File: src/rtl/exec_stage_pkg.sv
// Shared types and constants for the execute stage: opcodes, FSM states,
// the registered control slot and the add/subtract helper.
package exec_stage_pkg;

  localparam int unsigned MUL_ITERS = 32;
  localparam int unsigned CNT_W     = $clog2(MUL_ITERS);

  typedef enum logic [2:0] {
    OP_ADD = 3'b000,
    OP_SUB = 3'b001,
    OP_AND = 3'b010,
    OP_OR  = 3'b011,
    OP_XOR = 3'b100,
    OP_MUL = 3'b101,
    OP_CMP = 3'b110,
    OP_SLL = 3'b111
  } alu_op_e;

  typedef enum logic {
    ST_IDLE = 1'b0,
    ST_MUL  = 1'b1
  } exec_state_e;

  typedef struct packed {
    logic [3:0]  rd;
    logic        rwrite;
    logic        we;
    logic        select_mem;
    logic        data_input_s;
    logic        data_input_on;
    logic [31:0] store_data;
  } ctrl_t;

  typedef struct packed {
    logic n;
    logic z;
    logic c;
    logic v;
  } flags_t;

  // Returns {carry, sum}; subtraction is a + ~b + 1, so carry means no-borrow.
  function automatic logic [32:0] add_sub(input logic [31:0] a,
                                          input logic [31:0] b,
                                          input logic        sub);
    logic [31:0] b_eff;
    b_eff = sub ? ~b : b;
    return {1'b0, a} + {1'b0, b_eff} + {32'd0, sub};
  endfunction

endpackage

File: src/rtl/exec_stage_mul.sv
// Iterative shift-add multiplier: one multiplier bit per cycle, low 32 bits
// of the unsigned product. The product output is valid in the cycle done=1.
module seq_multiplier
  import exec_stage_pkg::*;
(
  input  logic        clk,
  input  logic        reset,
  input  logic        abort_i,
  input  logic        start_i,
  input  logic [31:0] a_i,
  input  logic [31:0] b_i,
  output logic        busy_o,
  output logic        done_o,
  output logic [31:0] product_o
);

  logic [31:0]      a_q, a_d;
  logic [31:0]      b_q, b_d;
  logic [31:0]      acc_q, acc_d;
  logic [CNT_W-1:0] cnt_q, cnt_d;
  logic             busy_q, busy_d;
  logic [31:0]      acc_step;
  logic             last_iter;

  assign last_iter = (cnt_q == CNT_W'(MUL_ITERS - 1));

  always_comb begin
    acc_step = acc_q + (b_q[0] ? a_q : 32'd0);
    a_d      = a_q;
    b_d      = b_q;
    acc_d    = acc_q;
    cnt_d    = cnt_q;
    busy_d   = busy_q;
    if (abort_i) begin
      busy_d = 1'b0;
      cnt_d  = '0;
    end else if (busy_q) begin
      acc_d = acc_step;
      a_d   = a_q << 1;
      b_d   = b_q >> 1;
      if (last_iter) begin
        busy_d = 1'b0;
        cnt_d  = '0;
      end else begin
        cnt_d = cnt_q + 1'b1;
      end
    end else if (start_i) begin
      a_d    = a_i;
      b_d    = b_i;
      acc_d  = '0;
      cnt_d  = '0;
      busy_d = 1'b1;
    end
  end

  always_ff @(posedge clk) begin
    if (reset) begin
      a_q    <= '0;
      b_q    <= '0;
      acc_q  <= '0;
      cnt_q  <= '0;
      busy_q <= 1'b0;
    end else begin
      a_q    <= a_d;
      b_q    <= b_d;
      acc_q  <= acc_d;
      cnt_q  <= cnt_d;
      busy_q <= busy_d;
    end
  end

  assign busy_o    = busy_q;
  assign done_o    = busy_q && last_iter;
  assign product_o = acc_step;

endmodule

File: src/rtl/exec_stage.sv
// Execute stage: single-cycle ALU with NZCV flags, plus a 33-cycle multiply
// that stalls decode while the sequential multiplier iterates.
module exec_stage
  import exec_stage_pkg::*;
(
  input  logic        clk,
  input  logic        reset,
  input  logic        in_valid,
  input  logic [31:0] data1,
  input  logic [31:0] data2,
  input  logic [31:0] imm_extend,
  input  logic [2:0]  alu_signal,
  input  logic        opb_select,
  input  logic [3:0]  rd,
  input  logic        rwrite,
  input  logic        we,
  input  logic        select_mem,
  input  logic        data_input_s,
  input  logic        data_input_on,
  input  logic        flush,
  output logic        stall,
  output logic        out_valid,
  output logic [31:0] alu_result,
  output logic [31:0] store_data,
  output logic [3:0]  out_rd,
  output logic        out_rwrite,
  output logic        out_we,
  output logic        out_select_mem,
  output logic        out_data_input_s,
  output logic        out_data_input_on,
  output logic [3:0]  flags,
  output exec_state_e dbg_state_o
);

  // Handshake: decode holds its register while stall=1; an instruction is
  // consumed at a rising edge with stall=0, and out_valid marks a live slot.

  alu_op_e     op;
  exec_state_e state_q, state_d;
  logic [31:0] opa, opb, opb_eff;
  logic        is_sub;
  logic [32:0] addsub;
  logic [31:0] alu_val;
  flags_t      arith_f;
  ctrl_t       in_ctrl, ctrl_q, ctrl_d, pend_q, pend_d;
  logic [31:0] res_q, res_d;
  logic        valid_q, valid_d;
  flags_t      flags_q, flags_d;
  logic        accept_mul, mul_start, mul_busy, mul_done;
  logic [31:0] mul_product;

  assign op      = alu_op_e'(alu_signal);
  assign opa     = data1;
  assign opb     = opb_select ? imm_extend : data2;
  assign is_sub  = (op != OP_ADD);
  assign opb_eff = is_sub ? ~opb : opb;
  assign addsub  = add_sub(opa, opb, is_sub);

  assign in_ctrl = '{rd: rd, rwrite: rwrite, we: we, select_mem: select_mem,
                     data_input_s: data_input_s, data_input_on: data_input_on,
                     store_data: data2};

  assign accept_mul = (state_q == ST_IDLE) && in_valid && (op == OP_MUL);
  assign mul_start  = accept_mul && !flush;
  assign stall      = !reset && !flush &&
                      (accept_mul || (state_q == ST_MUL && mul_busy && !mul_done));

  always_comb begin
    arith_f.n = addsub[31];
    arith_f.z = (addsub[31:0] == 32'd0);
    arith_f.c = addsub[32];
    arith_f.v = (opa[31] == opb_eff[31]) && (addsub[31] != opa[31]);
  end

  always_comb begin
    unique case (op)
      OP_ADD, OP_SUB: alu_val = addsub[31:0];
      OP_AND:         alu_val = opa & opb;
      OP_OR:          alu_val = opa | opb;
      OP_XOR:         alu_val = opa ^ opb;
      OP_SLL:         alu_val = opa << opb[4:0];
      default:        alu_val = '0;
    endcase
  end

  always_comb begin
    state_d = state_q;
    case (state_q)
      ST_IDLE: if (mul_start) state_d = ST_MUL;
      ST_MUL:  if (flush || mul_done || !mul_busy) state_d = ST_IDLE;
      default: state_d = ST_IDLE;
    endcase
  end

  // Output slot; a multiply's control fields wait in pend_q until it finishes.
  always_comb begin
    res_d   = res_q;
    ctrl_d  = ctrl_q;
    pend_d  = pend_q;
    valid_d = 1'b0;
    flags_d = flags_q;
    if (flush) begin
      ctrl_d.rwrite = 1'b0;
      ctrl_d.we     = 1'b0;
    end else if (state_q == ST_MUL) begin
      if (mul_done) begin
        res_d   = mul_product;
        ctrl_d  = pend_q;
        valid_d = 1'b1;
      end else begin
        ctrl_d.rwrite = 1'b0;
        ctrl_d.we     = 1'b0;
      end
    end else if (accept_mul) begin
      pend_d        = in_ctrl;
      ctrl_d.rwrite = 1'b0;
      ctrl_d.we     = 1'b0;
    end else begin
      valid_d       = in_valid;
      ctrl_d        = in_ctrl;
      ctrl_d.rwrite = in_valid && rwrite && (op != OP_CMP);
      ctrl_d.we     = in_valid && we && (op != OP_CMP);
      if (op != OP_CMP) res_d = alu_val;
      if (in_valid && (op == OP_ADD || op == OP_SUB || op == OP_CMP)) flags_d = arith_f;
    end
  end

  always_ff @(posedge clk) begin
    if (reset) begin
      state_q <= ST_IDLE;
      res_q   <= '0;
      ctrl_q  <= '0;
      pend_q  <= '0;
      valid_q <= 1'b0;
      flags_q <= '0;
    end else begin
      state_q <= state_d;
      res_q   <= res_d;
      ctrl_q  <= ctrl_d;
      pend_q  <= pend_d;
      valid_q <= valid_d;
      flags_q <= flags_d;
    end
  end

  seq_multiplier u_mul (
    .clk       (clk),
    .reset     (reset),
    .abort_i   (flush),
    .start_i   (mul_start),
    .a_i       (opa),
    .b_i       (opb),
    .busy_o    (mul_busy),
    .done_o    (mul_done),
    .product_o (mul_product)
  );

  assign out_valid         = valid_q;
  assign alu_result        = res_q;
  assign store_data        = ctrl_q.store_data;
  assign out_rd            = ctrl_q.rd;
  assign out_rwrite        = ctrl_q.rwrite;
  assign out_we            = ctrl_q.we;
  assign out_select_mem    = ctrl_q.select_mem;
  assign out_data_input_s  = ctrl_q.data_input_s;
  assign out_data_input_on = ctrl_q.data_input_on;
  assign flags             = flags_q;
  assign dbg_state_o       = state_q;

endmodule
File: config.mk
export PLATFORM = ihp-sg13g2
export DESIGN_NAME = exec_stage
export DESIGN_NICKNAME = d
export VERILOG_FILES = /design/src/rtl/exec_stage_pkg.sv /design/src/rtl/exec_stage_mul.sv /design/src/rtl/exec_stage.sv
export SDC_FILE = /design/constraint.sdc
export NUM_CORES = 1
export LEC_CHECK = 0
export ABC_AREA = 1
export BUFFER_PORTS_ARGS = -buffer_cell sg13g2_buf_2
export CORE_MARGIN = 20
export CORE_UTILIZATION = 55
export DETAILED_ROUTE_END_ITERATION = 6
export PLACE_DENSITY_LB_ADDON = 0.12
export RECOVER_POWER = 25
export SYNTH_ARGS = -nofsm -noshare
export SYNTH_HDL_FRONTEND = slang
export SYNTH_SLANG_ARGS = --single-unit
File: constraint.sdc
create_clock -name clk -period 6.2 [get_ports clk]
set_input_delay 1.24 -clock clk [delete_from_list [all_inputs] [get_ports clk]]
set_output_delay 1.24 -clock clk [all_outputs]
set_load 0.01 [all_outputs]
Word-level counts from Yosys, hierarchy flattened
Cells that the tools add are included.
{"block": "totals", "regBits": 222, "in_bits": 113, "out_inout_bits": 80, "elab_cells": 118}
{"block": "op_classes", "add_sub_neg": 4, "n_eq_ne": 13, "shift": 1, "n_mux": 32, "bitwise": 7, "n_reduce_logical": 35}
{"operator": "$mux W32", "n": 13}
{"operator": "$pmux W32 S5", "n": 1}
{"operator": "$mux W35", "n": 2}
{"operator": "$mux W41", "n": 1}
{"operator": "$add A32 B32 Y33", "n": 1}
{"operator": "$add A33 B1 Y33", "n": 1}
{"operator": "$add A32 B32 Y32", "n": 1}
{"operator": "$and A32 B32 Y32", "n": 1}
{"operator": "$logic_not A32 Y1", "n": 1}
{"operator": "$not A32 Y32", "n": 1}
{"operator": "$or A32 B32 Y32", "n": 1}
{"operator": "$shl A32 B5 Y32", "n": 1}
{"operator": "$xor A32 B32 Y32", "n": 1}
{"operator": "$mux W5", "n": 3}
{"operator": "$logic_and A1 B1 Y1", "n": 14}
{"operator": "$eq A3 B3 Y1 const B", "n": 4}
{"operator": "$mux W4", "n": 2}
{"operator": "$reduce_and A4 Y1", "n": 2}
{"operator": "$mux W1", "n": 7}
{"operator": "$eq A3 B2 Y1 const B", "n": 2}
{"operator": "$reduce_and A3 Y1", "n": 2}
{"operator": "$add A5 B1 Y5 const B", "n": 1}
{"operator": "$eq A5 B5 Y1 const B", "n": 1}
{"operator": "$logic_or A1 B1 Y1", "n": 5}
{"operator": "other kinds (15)", "n": 23}

Depth between registers and ports, before layout
Gate-level depths: netlist (run 1).
{"block": "depth", "word_depth": 9, "mapped_depth": 42, "mapped_depth_nobuf": 40}

By module
A second synthesis (run 1) with hierarchy kept.
{"block": "unflattened", "cells_unflattened": 2428, "area_unflattened_um2": 30136.1}
{"mod": "exec_stage", "instances": 1, "cells_each": 1582, "area_per_inst_um2": 18754.4, "seq_area_each_um2": 5878.7}
{"mod": "seq_multiplier", "instances": 1, "cells_each": 846, "area_per_inst_um2": 11381.7, "seq_area_each_um2": 4996.9}

Worst setup path after synthesis (run 1)
Ideal clock, no wire load.
{"block": "synth_timing", "path_type": "input -> register", "start": "input opb_select", "end": "register flags_q (netlist bit flags[2])", "setup_time_ps": 122, "arrival_time_ps": 3463, "required_time_ps": 6078, "setup_slack_ps": 2614, "stages": 40, "path_cell_list": "buf_8 > inv_4 > nand2_1 > nand2_1 > buf_8 > xnor2_1 > nand2_1 > a21oi_2 > nand2_2 > nand3_1 > nand2_2 > nand2_2 > nand2_2 > nand3_1 > nand2_2 > nand2_1 > nand2_2 > nand3_1 > [4 not listed] > nand2_2 > nand3_1 > nand2_1 > nand2_2 > nand2_2 > nand2_2 > nand2_2 > nand2_1 > nand2_2 > nand2_2 > nand2_2 > nand2_2 > nand2_2 > nand2_1 > nand2_1 > and2_1 > nand3_1 > a21oi_1"}
{"block": "synth_via", "elab_chain_cells": 6}
{"item": "from (decl)", "line": "exec_stage.sv:13", "source": "input logic opb_select,"}
{"item": "$mux W32 (*)", "line": "exec_stage.sv:54", "source": "assign opb = opb_select ? imm_extend : data2;"}
{"item": "$not A32 Y32", "line": "exec_stage_pkg.sv:46", "source": "b_eff = sub ? ~b : b;"}
{"item": "$mux W32 (*)", "line": "exec_stage_pkg.sv:46"}
{"item": "$add A32 B32 Y33 (*)", "line": "exec_stage_pkg.sv:47", "source": "return {1'b0, a} + {1'b0, b_eff} + {32'd0, sub};"}
{"item": "$add A33 B1 Y33 (*)", "line": "exec_stage_pkg.sv:47"}
{"item": "$logic_not A32 Y1 (*)", "line": "exec_stage.sv:70", "source": "arith_f.z = (addsub[31:0] == 32'd0);"}
{"item": "to (signal assigned)", "line": "exec_stage.sv:142", "source": "flags_q <= flags_d;"}
{"item": "to (decl)", "line": "exec_stage.sv:48", "source": "flags_t flags_q, flags_d;"}
Mark *: on every way between the ends. The rest lies on a longest branch, timed or not.
A chain may end at the register's enable or synchronous reset.

Worst setup path in the final report (run 1)
Ends and elaborated chain as after synthesis.

==> results.yml, run 1 <==
outcome:
  outcome: "completed"
power:
  power.leakage_nw: 1340
  seq_power_share: 0.544
  peakVddDrop_mv: 2.30
  cell_internal_pwr_mw: 2.89
  power.switching_fraction: 0.220
  switching_power_uw: 815
  report.power.total_mw: 3.71
  p_per_area_nw_per_um2: 107
  clk_pwr_share: 0.306
  power.combinational.fraction: 0.150
detailed_routing:
  via_count_of_the_routed_design: 17500
  post_drt_wl_per_cell_um: 25.7
  initialDrtViolationCount: 1297
  drt.antenna.violating_nets: 0
  route.final.wire_length_um: 74800
  viasPerCell: 6.03
  drt_drc_violations_left: 0
  drt_pass1_iterations: 5
clock_network:
  cts.reportedPaths.clkPinSlew_ps: 30
  root_cell_of_the_clock_tree: "sg13g2_buf_8"
  cts_sinks: 222
  cts_max_level: 2
  tritoncts.num_buffers: 33
  hold_buf_cts: 0
  worst_skew_pair_later_pin_latency_ps: 310
  cts_setup_buffers: 0
  cts_tree: "built"
  clock_tree.buffer_depth: 3
  cts_resized: 0
sta:
  maxSlewHeadroom: 0.724
  max_fanout_violation_count: 0
  setup_tns_ps: 0
  final.setup_skew_ps: 9.96
  timing_hold_violations_final: 0
  grt_setup_unrepaired: "no"
  finalSetupViolations: 0
  max_freq_mhz: 243
  tightest_slew_ps: 693
  drv_slew: 0
  period_share: 0.665
  final_min_period_ps: 4120
global_route:
  track_usage: 0.127
  wire_length_of_the_first_global_routing_pass_um: 114000
  initial_antenna_violation_count: 0
  vias_in_the_first_global_route: 17200
  grt_start_max_net_pins: 9
  gr-total-overflow: 0
floorplan:
  floorplan.initialDensity: 0.561
  tapcell.inserted: 0
  chipWidth_um: 275
  die_h_um: 275
  rows: 61
  core-area_um2: 54000
  fp.dieArea_um2: 75400
  num_io_pins: 193
synth:
  synthFlopType: "sg13g2_dfrbpq_1"
  ys_ff_latch: 222
  cell_types_with_the_highest_counts_after_synthesis: "sg13g2_a21oi_1, sg13g2_o21ai_1, sg13g2_nand2_1"
  synth_area_leaders: "sg13g2_dfrbpq_1, sg13g2_a21oi_1, sg13g2_o21ai_1"
  count_leader_synth: "sg13g2_a21oi_1"
  synth.cell_area_um2: 30300
  syn-instance-count: 2432
  syn-mean-instance-area_um2: 12.5
  yosys.area.top_type: "sg13g2_dfrbpq_1"
  yosysSeqAreaShare: 0.359
  yosys_warnings: 1
  synth.top_cell.area_share: 0.359
  synth_cell_types: 36
cells_and_area:
  count_of_fill_cells_added_during_filler_insertion: 3032
  multi_input_area_um2: 16400
  seqCellArea_um2: 10900
  drive_above_1_share: 0.0877
  antenna-diode-count: 0
  layout.nets: 3022
  syn2layout_area_growth_pct: 14.5
critical_path:
  startpoint_type: "primary input"
  crit_path_max_incr_delay_ps: 330
  worstPathMaxFanout: 8
  r2r.worst_path.cells: 37
  reg2reg_slack_ps: 3080
  timing_worst_setup_path_type: "in -> reg"
  endpoint_kind: "register"
  critical_path_data_arrival_time_ps: 4310
  critical_path.slowest_cell: "sg13g2_a21oi_1"
  worstReg2RegEnd: "alu_result[31]$_SDFFE_PP0P_"
  path_common_cell: "sg13g2_nand2_2"
  critical_path_required_ps: 6380
  timing.rr.start: "u_mul.b_q[0]$_SDFFE_PP0P_"
placed_design:
  final_estimated_routing_congestion_in_global_placement: 0.589
  number_of_buffer_cells_added_on_primary_ports: 192
  post-dp-hpwl_um: 62400
worst_hold_path:
  hold_path_end: "pend_q[39]$_SDFFE_PP0P_"
  timing.hold.worst_path_depth: 2
  min-delay-path-class: "reg -> reg"
  worst_hold_startpoint: "pend_q[39]$_SDFFE_PP0P_"
job:
  max_cap_violations: 0
flip-flops by register name, indices dropped and copies added (netlist names), 5 cells and up:
name	flops
alu_result	32
pend_q	41
store_data	32
u_mul.a_q	32
u_mul.acc_q	32
u_mul.b_q	32
u_mul.cnt_q	5
layout make-up:
| class | instances | area share |
|---|---|---|
| repair buffers | 406 | 0.0912 |
| flip-flops and latches | 222 | 0.314 |
| clock inverters | 1 | 0.000209 |
| clock buffers | 33 | 0.0400 |
| multi-input cells | 1809 | 0.474 |
| inverters | 215 | 0.0345 |
| tie cells | 222 | 0.0465 |
layout by cell type (no fill, tap or decap), types with 60 or more instances in the layout:
master,count
sg13g2_xnor2_1,60
sg13g2_nand2_2,74
sg13g2_nand2_1,325
sg13g2_nor2_1,213
sg13g2_o21ai_1,337
sg13g2_nand2b_1,63
sg13g2_a21oi_1,410
sg13g2_dfrbpq_1,222
sg13g2_buf_2,119
sg13g2_nor3_1,71
sg13g2_buf_1,287
sg13g2_tiehi,222
sg13g2_inv_1,208
sg13g2_nand3_1,78
per-stage QoR:
| step | util | cells | setup slack [ps] | hold slack (ps) | cell area (um^2) |
|---|---|---|---|---|---|
| 6_report | 0.642 | 2908 | 2080 | 289 | 34700 |
| 3_5_place_dp | 0.619 | 2874 | 1850 | 278 | 33400 |
| 4_1_cts | 0.645 | 2908 | 2170 | 286 | 34800 |
| 3_3_place_gp | 0.619 | 2874 | 1920 | 275 | 33400 |
| 5_1_grt | 0.642 | 2908 | 1800 | 294 | 34700 |
| 2_1_floorplan | - | 2653 | 2610 | 266 | 31900 |
routing by layer:
layer / global-route usage / up-vias / share of wire / routed length (um)
Metal5: 0.000634 / - / 0.0037 / 274
Metal4: 0.00714 / 25 / 0.063 / 4690
Metal3: 0.212 / 742 / 0.47 / 34900
Metal2: 0.295 / 7795 / 0.47 / 34900
Metal1: - / 8970 / - / -
worst max path at each step:
stage	startpoint	cells past startpoint	endpoint	slack (ps)
after floorplan	opb_select	40	flags[2]$_SDFFE_PP0P_	2610
after global placement	alu_signal[1]	29	flags[2]$_SDFFE_PP0P_	1920
after detailed placement	opb_select	30	flags[2]$_SDFFE_PP0P_	1850
after CTS	opb_select	30	flags[2]$_SDFFE_PP0P_	2170
after global routing	opb_select	38	alu_result[27]$_SDFFE_PP0P_	1800
final	opb_select	30	flags[2]$_SDFFE_PP0P_	2080
logic make-up after synthesis:
| kind of cell | share of synthesized area |
|---|---|
| other | 0.000240 |
| and+or+nand+nor | 0.250 |
| buffers and inverters | 0.0979 |
| xor gates and xnor gates | 0.0427 |
| AOI/OAI and AO/OA | 0.244 |
| DFF | 0.359 |
| muxes | 0.00599 |
power by group through the flow:
stage	logic, mW	registers [mW]	clock network (mW)
5_1_grt	0.616	2.02	1.19
2_1_floorplan	0.371	2.04	0
3_3_place_gp	0.538	2.03	0
4_1_cts	0.553	2.02	1.14
3_5_place_dp	0.550	2.03	0
6_report	0.557	2.02	1.14
worst max-delay path, delay by kind of cell:
| kind | cells | cell delay (ps) |
|---|---|---|
| compound gates | 2 | 400 |
| xor+xnor | 2 | 300 |
| buf+inv | 3 | 330 |
| simple gates | 23 | 2030 |
No activity file was read; power rests on OpenSTA's default activity.
==> run 2, diff against run 1 <==
==> constraint.sdc (replaced) <==
create_clock -name clk -period 4.1 [get_ports clk]
set_input_delay 0.82 -clock clk [delete_from_list [all_inputs] [get_ports clk]]
set_output_delay 0.82 -clock clk [all_outputs]
set_load 0.01 [all_outputs]
==> results.yml, run 2 (same netlist as run 1, synthesis figures left out) <==
sta:
  drv_slew: 0
  period_share: 0.832
  max_fanout_violation_count: 0
  final.setup_skew_ps: 19.8
  final_min_period_ps: 3410
  grt_setup_unrepaired: "no"
  setup_tns_ps: 0
  maxSlewHeadroom: 0.756
  timing_hold_violations_final: 0
  finalSetupViolations: 0
  max_freq_mhz: 293
  tightest_slew_ps: 611
clock_network:
  hold_buf_cts: 0
  cts_setup_buffers: 0
  cts.reportedPaths.clkPinSlew_ps: 30
  worst_skew_pair_later_pin_latency_ps: 320
  cts_tree: "built"
  cts_resized: 0
  tritoncts.num_buffers: 33
  cts_sinks: 222
  cts_max_level: 2
  root_cell_of_the_clock_tree: "sg13g2_buf_8"
  clock_tree.buffer_depth: 3
placed_design:
  number_of_buffer_cells_added_on_primary_ports: 192
  placed_cells_incl_taps: 2887
  post-dp-hpwl_um: 61900
  final_estimated_routing_congestion_in_global_placement: 0.598
floorplan:
  fp.dieArea_um2: 75400
  floorplan.initialDensity: 0.561
  die_h_um: 275
  rows: 61
  chipWidth_um: 275
  tapcell.inserted: 0
  core-area_um2: 54000
  num_io_pins: 193
outcome:
  outcome: "completed"
critical_path:
  timing_worst_setup_path_type: "in -> reg"
  critical_path_data_arrival_time_ps: 3600
  path_common_cell: "sg13g2_nand2_2"
  worstPathMaxFanout: 7
  worstReg2RegEnd: "alu_result[31]$_SDFFE_PP0P_"
  r2r.worst_path.cells: 37
  critical_path_required_ps: 4290
  endpoint_kind: "register"
  timing.rr.start: "u_mul.b_q[0]$_SDFFE_PP0P_"
  critical_path.slowest_cell: "sg13g2_buf_1"
  reg2reg_slack_ps: 980
  crit_path_max_incr_delay_ps: 180
  startpoint_type: "primary input"
global_route:
  gr-total-overflow: 0
  initial_antenna_violation_count: 0
  use_metal2: 0.291
  track_usage: 0.124
  grt_start_max_net_pins: 9
  gr-max-usage-layer: "Metal2"
  grt_util_metal3: 0.210
  gr-usage-metal4: 0.00493
  vias_in_the_first_global_route: 16600
  wire_length_of_the_first_global_routing_pass_um: 112000
detailed_routing:
  drt_pass1_iterations: 5
  route.final.wire_length_um: 73800
  via_count_of_the_routed_design: 17400
  post_drt_wl_per_cell_um: 25.3
  initialDrtViolationCount: 1098
  dr_wl_metal4_um: 4180
  metal2Wirelength_um: 34800
  drt_drc_violations_left: 0
  metal3_wirelength_um: 34500
  viasPerCell: 5.97
  drt.antenna.violating_nets: 0
power:
  peakVddDrop_mv: 2.98
  p_per_area_nw_per_um2: 161
  power.leakage_nw: 1330
cells_and_area:
  regMostFlops: "pend_q"
  most_frequent_cells_in_the_layout: "sg13g2_a21oi_1, sg13g2_o21ai_1, sg13g2_nand2_1"
  mostFrequentLayoutCell: "sg13g2_a21oi_1"
  drive_above_1_share: 0.0883
  max_ffs_per_register: 41
  cell_count_final_fillers_out: 2921
  layout.nets: 3035
  antenna-diode-count: 0
  count_of_fill_cells_added_during_filler_insertion: 3035
  syn2layout_area_growth_pct: 14.8
worst_hold_path:
  timing.hold.worst_path_depth: 2
  hold_path_end: "pend_q[37]$_SDFFE_PP0P_"
  min-delay-path-class: "reg -> reg"
  worst_hold_startpoint: "pend_q[37]$_SDFFE_PP0P_"
job:
  max_cap_violations: 0
==> run 2: cell count changes in the layout (fill, tap and decap cells not counted) <==
cell	previous run	this run
sg13g2_buf_1	287	297
sg13g2_buf_2	119	122
==> run 2: worst max path at each step <==
stage	endpoint	start	slack [ps]
after global routing	flags[2]$_SDFFE_PP0P_	opb_select	420
after detailed placement	flags[2]$_SDFFE_PP0P_	opb_select	420
after CTS	flags[2]$_SDFFE_PP0P_	opb_select	770
after floorplan	flags[2]$_SDFFE_PP0P_	opb_select	930
final	flags[2]$_SDFFE_PP0P_	opb_select	690
after global placement	flags[2]$_SDFFE_PP0P_	alu_signal[1]	490
==> run 2: metal layers <==
metal	share of wire	up-vias
Metal1	-	9015
Metal2	0.47	7748
Metal3	0.47	637
Metal4	0.057	25
Metal5	0.0040	-
==> run 2: final cells by class <==
cell class,count,area (um^2),area share
clock buffer,33,1390,0.0399
clock inverter,1,7.26,0.000209
inverter,215,1200,0.0344
multi-input combinational,1809,16400,0.473
sequential,222,10900,0.313
tie,222,1610,0.0463
timing repair buffer,419,3260,0.0938
==> run 2: metrics by stage <==
| step | total power, mW | setup WS [ps] | instance area [um^2] | hold WS, ps | utilization |
|---|---|---|---|---|---|
| floorplan | 3.64 | 934 | 31900 | 266 | - |
| global placement | 3.88 | 492 | 33500 | 278 | 0.621 |
| detailed placement | 3.90 | 421 | 33500 | 283 | 0.621 |
| CTS | 5.61 | 768 | 34900 | 291 | 0.646 |
| global route | 5.79 | 419 | 34800 | 312 | 0.644 |
| finish | 5.60 | 688 | 34800 | 286 | 0.644 |
==> run 2: power by group <==
group	total [mW]	switching, mW	internal [mW]
Clock	1.71	0.634	1.08
Sequential	3.05	0.0269	3.02
Combinational	0.837	0.559	0.278
Total	5.60	1.22	4.38
==> run 2: worst max-delay path: cells and delay by family <==
family          cells  cell delay (ps)
xor+xnor            1              130
compound gates      2              220
simple gates       32             2120
buf+inv             3              310
